**src/rtl/bitsim_mac_column_seq.sv**
```systemverilog
// Bit-serial dot-product engine: one activation vector against WEIGHT_BITS
// weight bit-columns. Group sums are computed once per tile. Each column then
// contributes a skip/complement term that is negated on the MSB column,
// shifted by its column index and accumulated. The result is saturated and can
// optionally be max-pooled against a previous result.
module bitsim_mac_column_seq #(
    parameter int DATA_WIDTH    = 8,
    parameter int VEC_LENGTH    = 16,
    parameter int GROUP_SIZE    = 8,
    parameter int NUM_GROUPS    = VEC_LENGTH / GROUP_SIZE,
    parameter int SEL_PER_GROUP = GROUP_SIZE / 2,
    parameter int SEL_WIDTH     = $clog2(GROUP_SIZE) + 1,
    parameter int WEIGHT_BITS   = 8,
    parameter int ACC_WIDTH     = DATA_WIDTH + WEIGHT_BITS + $clog2(VEC_LENGTH),
    parameter int RESULT_WIDTH  = 2 * DATA_WIDTH
) (
    input  logic                                        clk,
    input  logic                                        reset,
    input  logic                                        act_valid,
    output logic                                        act_ready,
    input  logic [VEC_LENGTH*DATA_WIDTH-1:0]            act,
    input  logic                                        acc_init,
    input  logic                                        is_pooling,
    input  logic [RESULT_WIDTH-1:0]                     result_prev,
    input  logic                                        col_valid,
    output logic                                        col_ready,
    input  logic [NUM_GROUPS*SEL_PER_GROUP*SEL_WIDTH-1:0] col_sel,
    input  logic [NUM_GROUPS-1:0]                       col_skip_zero,
    output logic                                        out_valid,
    input  logic                                        out_ready,
    output logic [RESULT_WIDTH-1:0]                     result
);

    localparam int GSUM_W = DATA_WIDTH + $clog2(GROUP_SIZE);
    localparam int CNT_W  = (WEIGHT_BITS > 1) ? $clog2(WEIGHT_BITS) : 1;
    localparam int CMP_W  = (ACC_WIDTH > RESULT_WIDTH) ? ACC_WIDTH : RESULT_WIDTH;

    localparam logic [CNT_W-1:0] LAST_COL = CNT_W'(WEIGHT_BITS - 1);

    localparam logic signed [CMP_W-1:0] RES_MAX =
        {{(CMP_W-RESULT_WIDTH+1){1'b0}}, {(RESULT_WIDTH-1){1'b1}}};
    localparam logic signed [CMP_W-1:0] RES_MIN =
        {{(CMP_W-RESULT_WIDTH+1){1'b1}}, {(RESULT_WIDTH-1){1'b0}}};

    localparam logic [2:0] S_IDLE  = 3'd0;
    localparam logic [2:0] S_SUMS  = 3'd1;
    localparam logic [2:0] S_RUN   = 3'd2;
    localparam logic [2:0] S_DRAIN = 3'd3;
    localparam logic [2:0] S_DONE  = 3'd4;

    logic [2:0]                       state;
    logic [VEC_LENGTH*DATA_WIDTH-1:0] act_q;
    logic                             pool_q;
    logic signed [RESULT_WIDTH-1:0]   prev_q;
    logic signed [GSUM_W-1:0]         group_sum_q [NUM_GROUPS];
    logic signed [GSUM_W-1:0]         group_sum_d [NUM_GROUPS];
    logic signed [ACC_WIDTH-1:0]      sel_sum     [NUM_GROUPS];
    logic signed [ACC_WIDTH-1:0]      col_term;
    logic [CNT_W-1:0]                 col_cnt;
    logic                             p1_valid;
    logic signed [ACC_WIDTH-1:0]      p1_term;
    logic [CNT_W-1:0]                 p1_tag;
    logic signed [ACC_WIDTH-1:0]      stage2_term;
    logic signed [ACC_WIDTH-1:0]      acc;
    logic signed [CMP_W-1:0]          acc_ext;
    logic signed [RESULT_WIDTH-1:0]   sat_val;
    logic signed [RESULT_WIDTH-1:0]   res_d;
    logic                             col_fire;

    assign act_ready = (state == S_IDLE);
    assign col_ready = (state == S_RUN);
    assign col_fire  = col_valid && (state == S_RUN);

    // Per-group sum of all latched activations, registered in SUMS.
    always_comb begin
        for (int unsigned g = 0; g < NUM_GROUPS; g++) begin
            group_sum_d[g] = '0;
            for (int unsigned i = 0; i < GROUP_SIZE; i++) begin
                group_sum_d[g] = group_sum_d[g] +
                    GSUM_W'($signed(act_q[(g*GROUP_SIZE+i)*DATA_WIDTH +: DATA_WIDTH]));
            end
        end
    end

    // Column term: selected-lane sum per group, or its complement within the group.
    always_comb begin
        int unsigned sel;
        col_term = '0;
        for (int unsigned g = 0; g < NUM_GROUPS; g++) begin
            sel_sum[g] = '0;
            for (int unsigned k = 0; k < SEL_PER_GROUP; k++) begin
                sel = 32'(col_sel[(g*SEL_PER_GROUP+k)*SEL_WIDTH +: SEL_WIDTH]);
                if (sel < GROUP_SIZE) begin
                    sel_sum[g] = sel_sum[g] +
                        ACC_WIDTH'($signed(act_q[(g*GROUP_SIZE+sel)*DATA_WIDTH +: DATA_WIDTH]));
                end
            end
            if (col_skip_zero[g]) begin
                col_term = col_term + sel_sum[g];
            end else begin
                col_term = col_term + ACC_WIDTH'(group_sum_q[g]) - sel_sum[g];
            end
        end
    end

    // Stage 2 weighting: shift by column index, negate the sign column.
    always_comb begin
        stage2_term = p1_term <<< p1_tag;
        if (p1_tag == LAST_COL) begin
            stage2_term = -stage2_term;
        end
    end

    // Output value: saturate the accumulator, then optional max-pool (ties keep prev).
    always_comb begin
        acc_ext = CMP_W'(acc);
        if (acc_ext > RES_MAX) begin
            sat_val = RES_MAX[RESULT_WIDTH-1:0];
        end else if (acc_ext < RES_MIN) begin
            sat_val = RES_MIN[RESULT_WIDTH-1:0];
        end else begin
            sat_val = acc_ext[RESULT_WIDTH-1:0];
        end
        res_d = sat_val;
        if (pool_q && !(sat_val > prev_q)) begin
            res_d = prev_q;
        end
    end

    // Tile sequencer, column pipeline and accumulator.
    always_ff @(posedge clk) begin
        if (reset) begin
            state     <= S_IDLE;
            act_q     <= '0;
            pool_q    <= 1'b0;
            prev_q    <= '0;
            col_cnt   <= '0;
            p1_valid  <= 1'b0;
            p1_term   <= '0;
            p1_tag    <= '0;
            acc       <= '0;
            out_valid <= 1'b0;
            result    <= '0;
            for (int unsigned g = 0; g < NUM_GROUPS; g++) begin
                group_sum_q[g] <= '0;
            end
        end else begin
            p1_valid <= col_fire;
            if (col_fire) begin
                p1_term <= col_term;
                p1_tag  <= col_cnt;
            end
            if (p1_valid) begin
                acc <= acc + stage2_term;
            end
            case (state)
                S_IDLE: begin
                    if (act_valid) begin
                        act_q  <= act;
                        pool_q <= is_pooling;
                        prev_q <= result_prev;
                        acc    <= acc_init ? ACC_WIDTH'($signed(result_prev)) : '0;
                        state  <= S_SUMS;
                    end
                end
                S_SUMS: begin
                    for (int unsigned g = 0; g < NUM_GROUPS; g++) begin
                        group_sum_q[g] <= group_sum_d[g];
                    end
                    col_cnt <= '0;
                    state   <= S_RUN;
                end
                S_RUN: begin
                    if (col_valid) begin
                        col_cnt <= col_cnt + CNT_W'(1);
                        if (col_cnt == LAST_COL) begin
                            state <= S_DRAIN;
                        end
                    end
                end
                S_DRAIN: begin
                    // An empty stage 1 here means the final add landed on the previous edge.
                    if (!p1_valid) begin
                        result    <= res_d;
                        out_valid <= 1'b1;
                        state     <= S_DONE;
                    end
                end
                S_DONE: begin
                    if (out_ready) begin
                        out_valid <= 1'b0;
                        state     <= S_IDLE;
                    end
                end
                default: state <= S_IDLE;
            endcase
        end
    end

endmodule

```
**config.mk**
```make
export PLATFORM = ihp-sg13g2
export DESIGN_NAME = bitsim_mac_column_seq
export DESIGN_NICKNAME = d
export VERILOG_FILES = /design/src/rtl/bitsim_mac_column_seq.sv
export SDC_FILE = /design/constraint.sdc
export NUM_CORES = 1
export LEC_CHECK = 0
export BUFFER_PORTS_ARGS = -buffer_cell sg13g2_buf_4
export CORE_MARGIN = 18
export CORE_UTILIZATION = 30
export CTS_CLUSTER_SIZE = 5
export DETAILED_ROUTE_END_ITERATION = 12
export HOLD_SLACK_MARGIN = 0.1
export PLACE_DENSITY = 0.42
export SLEW_MARGIN = 20
export SYNTH_ARGS = -nofsm -noshare
export SYNTH_HDL_FRONTEND = slang
export SYNTH_SLANG_ARGS = --single-unit
export TNS_END_PERCENT = 1
```
**constraint.sdc**
```tcl
create_clock -name clk -period 11.5 [get_ports clk]
set_input_delay 1.725 -clock clk [delete_from_list [all_inputs] [get_ports clk]]
set_output_delay 1.725 -clock clk [all_outputs]
set_load 0.02 [all_outputs]
```
=== After elaboration in Yosys (flattened, before gate mapping) ===
Memory sizes are Yosys's and may differ from the RTL's.
Index checks and enable logic that the tools add are counted.

* Register bits after elaboration: 212
* Memory bits (writable): 22
* Output and inout port bits: 19
* Logic and storage cells: 124
* Memories: 1

{| class="wikitable"
|+ Memories
! memory !! depth !! bits a word !! read ports !! clocked after memory_dff !! write ports !! line !! RTL
|-
| group_sum_q || 2 || 11 || 2 || 0 || 2 || 55 || <nowiki>logic signed [GSUM_W-1:0] group_sum_q [NUM_GROUPS];</nowiki>
|}

* Add/sub/neg operators: 31
* Magnitude comparators: 11
* Equality and inequality tests: 11
* Shift-type cells: 9
* Multiplexer cells: 36
* Bitwise operators: 3
* Reductions and logical operators: 11

{| class="wikitable"
|+ Operator list
! operator !! count
|-
| indexed part select 128 x 8 -> 8 bit || 4
|-
| indexed part select 128 x 9 -> 8 bit || 4
|-
| two-way mux 20 bit || 15
|-
| adder 20 x 8 -> 20 bit || 6
|-
| adder 11 x 8 -> 11 bit || 8
|-
| two-way mux 16 bit || 3
|-
| adder 20 bit || 2
|-
| less-than comparator 4 bit (second input constant) || 8
|-
| adder 10 x 8 -> 11 bit || 2
|-
| two-way mux 11 bit || 2
|-
| adder 20 x 11 -> 20 bit || 1
|-
| adder 4 x 4 -> 5 bit (first input constant) || 4
|-
| adder 9 x 8 -> 10 bit || 2
|-
| greater-than comparator 20 x 16 -> 1 bit (second input constant) || 1
|-
| less-than comparator 20 x 16 -> 1 bit (second input constant) || 1
|-
| negator 20 bit || 1
|-
| <<< shifter 20 x 3 -> 20 bit || 1
|-
| subtractor 11 x 20 -> 20 bit || 1
|-
| subtractor 20 bit || 1
|-
| adder 8 x 8 -> 9 bit || 2
|-
| two-way mux 3 bit || 6
|-
| greater-than comparator 16 bit || 1
|-
| case mux 3 bit (5 select lines) || 1
|-
| equality test 3 bit (second input constant) || 3
|-
| 17 further kinds || 32
|}

=== Longest topological paths before layout ===
Gate-level depths: netlist of run 1.

* Depth in word-level cells: 13
* Mapped depth: 41
* Mapped depth without buffers: 27

=== Worst setup path after synthesis of run 1 ===
OpenSTA, ideal clock, no wires.

* Path kind: input to register
* Start: in col_sel[4]
* End: reg p1_term[11]
* Arrival: 6183 ps
* Required time: 11362 ps
* Path slack: 5179 ps
* Stages on the path: 37
* Buffers on the path: 10
* Cells stage by stage: buf_4 -> buf_8 -> mux4_1 -> mux2_1 -> mux2_1 -> buf_4 -> a21o_1 -> o21ai_1 -> buf_2 -> a21oi_1 -> or3_1 -> buf_4 -> a221oi_1 -> mux2_1 -> a221oi_1 -> buf_4 -> nand2b_1 -> a221oi_1 -> buf_2 -> nor4_2 -> nor3_2 -> xor2_1 -> o21ai_1 -> buf_8 -> and3_2 -> buf_8 -> o21ai_1 -> a21oi_2 -> mux2_1 -> nor3_2 -> buf_8 -> xor2_1 -> mux2_1 -> a221oi_1 -> xor2_1 -> nand2_2 -> a221oi_1

* Longest elaborated chain between the ends: 12
* Elaborated cells on any way between the ends: 14
* Classes of those cells: add/sub: 7; order compare: 1; shift: 1; mux: 5

{| class="wikitable"
|+ Ends and longest elaborated chain
! item !! line !! RTL
|-
| start: declaration || 27 || <nowiki>input logic [NUM_GROUPS*SEL_PER_GROUP*SEL_WIDTH-1:0] col_sel,</nowiki>
|-
| indexed part select 128 x 8 -> 8 bit || 95 || <nowiki>ACC_WIDTH'($signed(act_q[(g*GROUP_SIZE+sel)*DATA_WIDTH +: DATA_WIDTH]));</nowiki>
|-
| adder 20 x 8 -> 20 bit || 94 || <nowiki>sel_sum[g] = sel_sum[g] +</nowiki>
|-
| two-way mux 20 bit (*) || 93 || <nowiki>if (sel < GROUP_SIZE) begin</nowiki>
|-
| adder 20 x 8 -> 20 bit || 94 ||
|-
| two-way mux 20 bit (*) || 93 ||
|-
| adder 20 x 8 -> 20 bit || 94 ||
|-
| two-way mux 20 bit (*) || 93 ||
|-
| subtractor 11 x 20 -> 20 bit || 101 || <nowiki>col_term = col_term + ACC_WIDTH'(group_sum_q[g]) - sel_sum[g];</nowiki>
|-
| two-way mux 20 bit (*) || 98 || <nowiki>if (col_skip_zero[g]) begin</nowiki>
|-
| adder 20 x 11 -> 20 bit || 101 ||
|-
| subtractor 20 bit || 101 ||
|-
| two-way mux 20 bit (*) || 98 ||
|-
| end signal: assignment || 150 || <nowiki>p1_term <= col_term;</nowiki>
|-
| end: declaration || 61 || <nowiki>logic signed [ACC_WIDTH-1:0] p1_term;</nowiki>
|}

Mark *: on every way between the ends. The rest lies on a longest branch, timed or not.
A chain may end at the register's enable or synchronous reset.

=== Final worst setup path of run 1 ===
Same ends and word-level chain as after synthesis.

==> run metrics, run 1 <==
Area contributors post-synth dfrbpq_1 22%, mux4_1 14%, xnor2_1 9.1%, nand2_1 7.7%, a21oi_1 7.1%; die area ~0.20 mm^2; Hold Vio Cnt, Final 0; synth unique cells 43; initial antenna violation count 0; # resized after CTS 0; Final Worst Setup Slack 3.82 ns; H-tree levels 3; skew final around 0.018 ns; ratio of cells with drive above 1 in the final layout roughly 7.4%; Slew headroom about four fifths; Boundary Pins just over 200; worst flop-to-flop path startpoint act_q[1]$_SDFFE_PP0P_; CP most frequent cell a221oi_1; Critical Path Max Stage Delay between 0.3 and 0.4 ns; first-pass GRT wire length just over 200000 um; Initial Util a little under a third; nets@finish ~4100; drt pass-1 iters 5; power density over cell area 65.4 mW/mm^2; clock sinks between 200 and 250; hpwl dp 117000 um; Well Taps 0; status completed; port buffer count a little over 200; CP Launch Point col_sel[4]; FP Rows ~110; critical path type in2reg; wire length per cell between 30 and 40 um; fmax 130 MHz; fillers 11100; crit path max-delay cell type mux4_1; sequential share of the synthesized area between 20% and 30%; Crit path required time approximately 12 ns; yosys warns 1; Mapped Cells 3707; Yosys top cell by area dfrbpq_1; fin crit share 66.8%; Total Wirelength about 140000 um; CTS root buffer buf_16; fin. max-slew vios 0; WHS just over 0.3 ns; TritonCTS clock tree built; syn_area_per_cell between 10 and 15 um^2; Startpoint Class input pin; Vias 25300; max-fanout violation count 0; FF+latch count, synth approximately 230; DRC Markers 0; RSZ-0062 raised after global routing no; # hold bufs at CTS 0; Crit Path Max Fanout 8; die height between 400 and 500 um; Die W between 400 and 500 um; Hold Crit Start p1_term[5]$_SDFFE_PP0P_; worst slack, placed ~3.6 ns; Tmin final a little under 8 ns; gp weighted congestion between 0.5 and 0.6; worst-margin pin slew between 0.5 and 0.6 ns; crit path DAT 7.84 ns; Antenna diodes 0; Setup-failing EPs final 0; post-route ant nets 0; TritonCTS Buffers 55; Final Util approximately 33%; Pleak around 7100 nW; hold crit path type reg2reg; setup total negative slack 0 ns; Max-cap violations 0; largest net degree at the start of global routing 9; GRT overflow 0; DR vias/cell ~6.4; vias in the first global route 26400; DR iter-0 viols between 1000 and 1500; core footprint 0.165 mm^2; post-CTS setup buffers 0; Worst-Skew Late Latency 0.30 ns; Worst-path clk slew 0.02 ns; Synth-to-Final Area Change 9.06%; Total Routing Usage GR under 10%; Worst Setup End Kind flip-flop; Cell Area, Synth roughly 0.05 mm^2; top cell type's share of synthesized area ~22%; clk buf depth 3; VDD IR max around 0.0019 V
## cells by family after synthesis
group	synth area share, %
flops	22.2
xor+xnor	10.9
compound gates	14.6
other cells	0.0145
mux	17.8
buf+inv	10.6
simple gates	23.8
## synth_stat cells
cell type and instances:
or3_1 16, buf_16 1, nor4_2 5, and3_1 13, nor2_1 370, xnor2_1 312, and2_1 59, dfrbpq_1 227
nor2_2 3, nand4_1 25, a221oi_1 54, and3_2 4, or2_1 47, mux2_1 95, and4_2 1, nand2b_1 82
xor2_1 64, nand3_1 87, nand2_1 534, or3_2 1, nand2_2 2, buf_1 376, nor3_2 8, nor3_1 91
nand3b_1 26, inv_1 111, nor4_1 15, a21o_1 55, mux4_1 188, and4_1 11, buf_4 34, buf_2 93
inv_2 3, nor2b_1 28, and2_2 1, a21oi_1 393, or4_1 7, tiehi 1, a21oi_2 3, a22oi_1 46
buf_8 25, or2_2 1, o21ai_1 189
## per-layer routing
layer | track usage [%] | vias up | wire [um]
Metal1 | - | 13200 | -
Metal2 | 19.9 | 11800 | 66900
Metal3 | 16.2 | 377 | 68500
Metal4 | 0.118 | 6 | 3350
Metal5 | 0 | - | 82
## path summary, 6_finish.rpt
kind / slack [ns] / end / cells past startpoint
setup reg to reg: 5.78 / p1_term[11]$_SDFFE_PP0P_ / 27
hold reg to reg: 0.31 / p1_term[5]$_SDFFE_PP0P_ / 2
hold / removal: 0.31 / p1_term[5]$_SDFFE_PP0P_ / 2
setup / recovery: 3.82 / p1_term[11]$_SDFFE_PP0P_ / 30
## final cells by class
| class | count | area (um^2) | area share (%) |
|---|---|---|---|
| Multi-Input combinational cell | 2836 | 33600 | 61.5 |
| Sequential cell | 227 | 11100 | 20.4 |
| Timing Repair Buffer | 484 | 4990 | 9.14 |
| Clock buffer | 58 | 2610 | 4.78 |
| Tie cell | 227 | 1650 | 3.02 |
| Inverter | 114 | 626 | 1.15 |
## worst max-delay path, delay by kind of cell
kind                      cells  cell delay [ns]
AOI/OAI and AO/OA            11             2.28
and+or+nand+nor               8             1.33
muxes                         4             1.00
buffers and inverters         4             0.99
xor gates and xnor gates      3             0.49
## placed cells by master, fill, tap and decap left out, types with 4 or more instances in the layout
cell	netlist	final
buf_4	34	203
nand4_1	25	25
a21oi_1	393	393
nand2_1	534	534
or4_1	7	7
xor2_1	64	64
mux2_1	95	95
nor2b_1	28	28
and4_1	11	11
and3_1	13	13
buf_1	376	281
xnor2_1	312	312
buf_16	1	57
mux4_1	188	188
nor3_2	8	8
nand2b_1	82	82
and3_2	4	4
o21ai_1	189	189
tiehi	1	227
nor4_1	15	15
and2_1	59	59
nor2_1	370	370
or2_1	47	47
nor4_2	5	5
dfrbpq_1	227	227
a221oi_1	54	54
nand3_1	87	87
a21o_1	55	55
nor3_1	91	91
or3_1	16	16
inv_1	111	111
nand3b_1	26	26
a22oi_1	46	46
## state kept, by name, indices dropped and copies added (netlist names)
| register | flops |
|---|---|
| acc | 20 |
| act_q | 128 |
| col_cnt | 3 |
| state | 3 |
| p1_valid | 1 |
| out_valid | 1 |
| group_sum_q | 22 |
| p1_tag | 3 |
| result | 16 |
| p1_term | 13 |
| prev_q | 16 |
| pool_q | 1 |
## power by group
part	internal [W]	switching, W
Combinational	0.000578	0.000736
Sequential	0.00114	0.0000689
Clock	0.000724	0.000315
## stage by stage
step	area [um^2]	instances	power, W
after global placement	52000	3888	0.00254
after global routing	54600	3946	0.00378
after CTS	54600	3946	0.00358
after detailed placement	52000	3888	0.00254
after floorplan	51700	3933	0.00230
final	54600	3946	0.00357
Power figures use the tool's default switching activity.
==> run 2, diff against run 1 <==
ABC_AREA = 1   (was unset)
clock period = 7.9 ns   (was 11.5 ns; I/O delays follow)
==> run metrics, run 2 <==
Startpoint Class input pin; setup total negative slack 0 ns; VDD IR max 0.0133 V; CP most frequent cell nand2_2; CP Launch Point col_sel[2]; crit path DAT 5.77 ns; Antenna diodes 0; CTS root buffer buf_16; Crit path required time 8.07 ns; Die W 430 um; DRC Markers 0; largest net degree at the start of global routing 9; routed length on Metal4 between 4000 and 5000 um; critical path type in2reg; Worst-Skew Late Latency just under 0.3 ns; count leader, synth a21oi_1; wire length per cell 32.5 um; Slew headroom approximately four fifths; post-route ant nets 0; drt pass-1 iters 5; max reg flops approximately 130; crit path max-delay cell type nand3_1; biggest regs act_q (128), group_sum_q (22), acc (20); Well Taps 0; initial antenna violation count 1; Area contributors post-synth dfrbpq_1 24%, a21oi_1 13%, o21ai_1 12%, nand2_1 9.5%, nand3_1 9.5%; gp weighted congestion around 0.52; # resized after CTS 0; Metal2 WL approximately 72000 um; Area after DPL about 0.05 mm^2; Boundary Pins just over 200; Crit Path Max Fanout 8; Highest Signal Layer Metal5; Setup-failing EPs final 0; clk buf depth 3; TritonCTS Buffers 55; CP bufs+invs 8; Worst Setup End Kind flip-flop; Primary FF master, synth dfrbpq_1; top cell type's share of synthesized area 23.9%; fin. max-slew vios 0; Worst-path clk slew ~0.02 ns; vias in the first global route about 28000; most common cell after layout, fill and taps aside a21oi_1; post-CTS setup buffers 0; Yosys top cell by area dfrbpq_1; max-fanout violation count 0; CP delay by family, top simple AND/OR/NAND/NOR gates; power density over cell area between 150 and 200 mW/mm^2; GRT overflow 0; FF+latch count, synth about 230; hpwl dp ~120000 um; synth cell count leaders 666 x a21oi_1, 612 x nand2_1, 599 x o21ai_1, 488 x nand3_1, 412 x inv_1; die height 430 um; Final Worst Setup Slack ~2.3 ns; worst slack, placed a little over 2 ns; status completed; most frequent cells in the layout 666 x a21oi_1, 612 x nand2_1, 599 x o21ai_1; syn_area_per_cell ~11 um^2; skew final 0.0101 ns; fin crit share between 70% and 80%; worst flop-to-flop path startpoint act_q[89]$_SDFFE_PP0P_; WL Metal3 ~73000 um; DR iter-0 viols 1477; most flop-heavy register act_q; die area about 0.18 mm^2; fmax between 150 and 200 MHz; worst-margin pin slew slightly below 0.5 ns; H-tree levels 3; yosys warns 1; core footprint 0.153 mm^2; Mapped Cells about 4200; nets@finish ~4800; final instance area 0.0525 mm^2; Synth-to-Final Area Change 12.8%; ratio of cells with drive above 1 in the final layout a little under a tenth; hold crit path type reg2reg; synth unique cells 38; Total Routing Usage GR between 10% and 20%; WHS approximately 0.29 ns; Max-cap violations 0; Pleak 6470 nW; TritonCTS clock tree built; # hold bufs at CTS 0; Critical Path Max Stage Delay between 0.2 and 0.3 ns; Tmin final 5.60 ns; Initial Util 30.4%; DR vias/cell between 6 and 7; Vias around 28000; port buffer count 203; Hold Vio Cnt, Final 0; Cell Area, Synth ~0.047 mm^2; r2r setup slk between 3 and 4 ns; Total Wirelength approximately 150000 um; RSZ-0062 raised after global routing no; Hold Crit Start pool_q$_SDFFE_PP0P_; first-pass GRT wire length around 220000 um; clock sinks approximately 230; sequential share of the synthesized area about a quarter; FP Rows slightly above 100
## run 2: routing by layer
layer	vias up	GRT usage, %
Metal5	-	0.0589
Metal2	12900	22.9
Metal4	15	0.172
Metal3	573	18.6
Metal1	14700	-
## run 2: cells by family (layout without fill, tap and decap cells)
kind of cell	count (synthesis)	count (layout)	share of synthesized area [%]
muxes	4	4	0.156
AOI/OAI and AO/OA	1337	1337	26.7
DFF	227	227	23.9
other	1	227	0.0156
buffers and inverters	790	1010	12.9
and+or+nand+nor	1557	1557	28.1
xor gates and xnor gates	264	264	8.23
## run 2: cell type report
cell class | count | area (um^2)
clock buffer | 58 | 2610
tie | 227 | 1650
timing repair buffer | 506 | 5150
fill | 10600 | 101000
multi-input combinational | 3162 | 29400
sequential | 227 | 11100
inverter | 446 | 2570
## run 2: worst paths after layout
| kind | to | depth (start not counted) |
|---|---|---|
| min | pool_q$_SDFFE_PP0P_ | 2 |
| min reg2reg | pool_q$_SDFFE_PP0P_ | 2 |
| max reg2reg | p1_term[18]$_SDFFE_PP0P_ | 39 |
| max | p1_term[18]$_SDFFE_PP0P_ | 50 |
## run 2: tightest hold or removal path, cell delays in order (launching register included)
cell      delay (ns)
dfrbpq_1        0.18
inv_1           0.03
a21oi_1         0.05
## run 2: metrics by stage
stage / total power [W] / std cells / utilization, %
after floorplan: 0.00644 / 4406 / -
after global placement: 0.00789 / 4568 / 32.6
after detailed placement: 0.00792 / 4568 / 32.6
after CTS: 0.00948 / 4626 / 34.3
after global routing: 0.0103 / 4626 / 34.3
final: 0.00944 / 4626 / 34.3
## run 2: where the power goes
group | internal [W] | total (W) | switching, W
clock network | 0.00105 | 0.00155 | 0.000487
registers | 0.00197 | 0.00223 | 0.000265
logic | 0.00203 | 0.00566 | 0.00363
==> run 3, diff against run 2 <==
clock period = 5.8 ns   (was 7.9 ns; I/O delays follow)
==> run metrics, run 3 (synthesis gave the netlist of run 2 again) <==
Hold Crit Start pool_q$_SDFFE_PP0P_; status completed; max-fanout violation count 0; hold crit path type reg2reg; Antenna diodes 0; fin crit share 89.9%; biggest regs act_q (128), group_sum_q (22), acc (20); drt pass-1 iters 5; Crit Path Max Fanout 8; GRT overflow 0; Setup-failing EPs final 0; Worst-path clk slew 0.03 ns; VDD IR max approximately 0.0095 V; # hold bufs at CTS 0; first-pass GRT wire length 215000 um; clock sinks approximately 230; Synth-to-Final Area Change 13.0%; Crit path required time roughly 6 ns; Critical Path Max Stage Delay ~0.34 ns; Tmin final around 5.2 ns; CTS root buffer buf_16; routed length on Metal4 about 4400 um; DR vias/cell just over 6; DRC Markers 0; initial antenna violation count 1; clk buf depth 3; Vias between 20000 and 30000; post-route ant nets 0; fmax ~190 MHz; non-filler cells, final roughly 4600; Die W about 430 um; Slew headroom ~78%; most flop-heavy register act_q; Pleak between 6000 and 7000 nW; DR iter-0 viols 1471; power density over cell area 243 mW/mm^2; port buffer count between 200 and 250; most common cell after layout, fill and taps aside a21oi_1; Hold Vio Cnt, Final 0; Worst Setup End Kind flip-flop; Initial Util 30.4%; skew final 0.0192 ns; post-CTS setup buffers 0; hpwl dp about 120000 um; crit path DAT 5.39 ns; Max-cap violations 0; critical path type in2reg; max reg flops between 100 and 150; worst-margin pin slew around 0.54 ns; WL Metal3 between 70000 and 80000 um; TritonCTS clock tree built; FP Rows a little over 100; setup total negative slack 0 ns; Total Wirelength about 150000 um; Well Taps 0; nets@finish 4821; H-tree levels 3; TritonCTS Buffers between 50 and 60; wire length per cell between 30 and 40 um; dpl cells between 4000 and 5000; largest net degree at the start of global routing 9; # resized after CTS 0; Total Routing Usage GR just over 10%; crit path max-delay cell type o21ai_1; worst flop-to-flop path startpoint act_q[89]$_SDFFE_PP0P_; Boundary Pins 204; most frequent cells in the layout 666 x a21oi_1, 612 x nand2_1, 599 x o21ai_1; Startpoint Class input pin; vias in the first global route about 29000; ratio of cells with drive above 1 in the final layout 9.62%; CP most frequent cell nand2_2; Metal2 WL between 70000 and 80000 um; core footprint roughly 0.15 mm^2; gp weighted congestion ~0.52; CP Launch Point col_sel[6]; die height around 430 um; fin. max-slew vios 0; Worst-Skew Late Latency roughly 0.3 ns; die area approximately 0.18 mm^2; RSZ-0062 raised after global routing no; fillers 10600
run 3: changes by cell type in the layout (fill, tap and decap cells not counted):
cell | previous run | this run
buf_4 | 203 | 204
buf_2 | 0 | 5
buf_1 | 303 | 308
run 3: layout make-up:
cell class                 count  area (um^2)  area share, %
multi-input combinational   3162        29400           55.9
clock buffer                  58         2610           4.96
sequential                   227        11100           21.1
inverter                     446         2570           4.89
tie                          227         1650           3.13
timing repair buffer         517         5240           9.97
run 3: where the power goes:
group          switching, W  internal [W]  total, W
combinational       0.00487       0.00277   0.00764
clock              0.000664       0.00144   0.00211
sequential         0.000366       0.00268   0.00305
run 3: worst paths after layout:
path	slack, ns	end	cells after the start
worst max-delay path	0.59	p1_term[18]$_SDFFE_PP0P_	45
worst max register to register	1.22	p1_term[18]$_SDFFE_PP0P_	39
worst min register to register	0.30	pool_q$_SDFFE_PP0P_	2
worst min-delay path	0.30	pool_q$_SDFFE_PP0P_	2
run 3: through the flow:
stage | hold slack (ns) | utilization (%) | cell area, um^2 | total power, W | setup WS [ns]
final | 0.298 | 34.3 | 52600 | 0.0128 | 0.589
after global placement | 0.290 | 32.6 | 50000 | 0.0107 | 0.469
after global routing | 0.329 | 34.3 | 52600 | 0.0139 | 0.265
after detailed placement | 0.291 | 32.6 | 50000 | 0.0107 | 0.402
after CTS | 0.299 | 34.3 | 52600 | 0.0128 | 0.781
after floorplan | 0.266 | - | 48200 | 0.00878 | 1.48
run 3: critical path: cells and delay by family:
kind | cells | cell delay, ns
AND/OR/NAND/NOR | 32 | 2.41
buffers and inverters | 6 | 1.02
AO/OA/AOI/OAI | 4 | 0.55
XOR/XNOR | 3 | 0.51
run 3: routing by layer:
| metal | global-route usage (%) | share of wire (%) |
|---|---|---|
| Metal3 | 18.5 | 49 |
| Metal2 | 23.0 | 48 |
| Metal4 | 0.0791 | 2.9 |
| Metal5 | 0 | 0.080 |
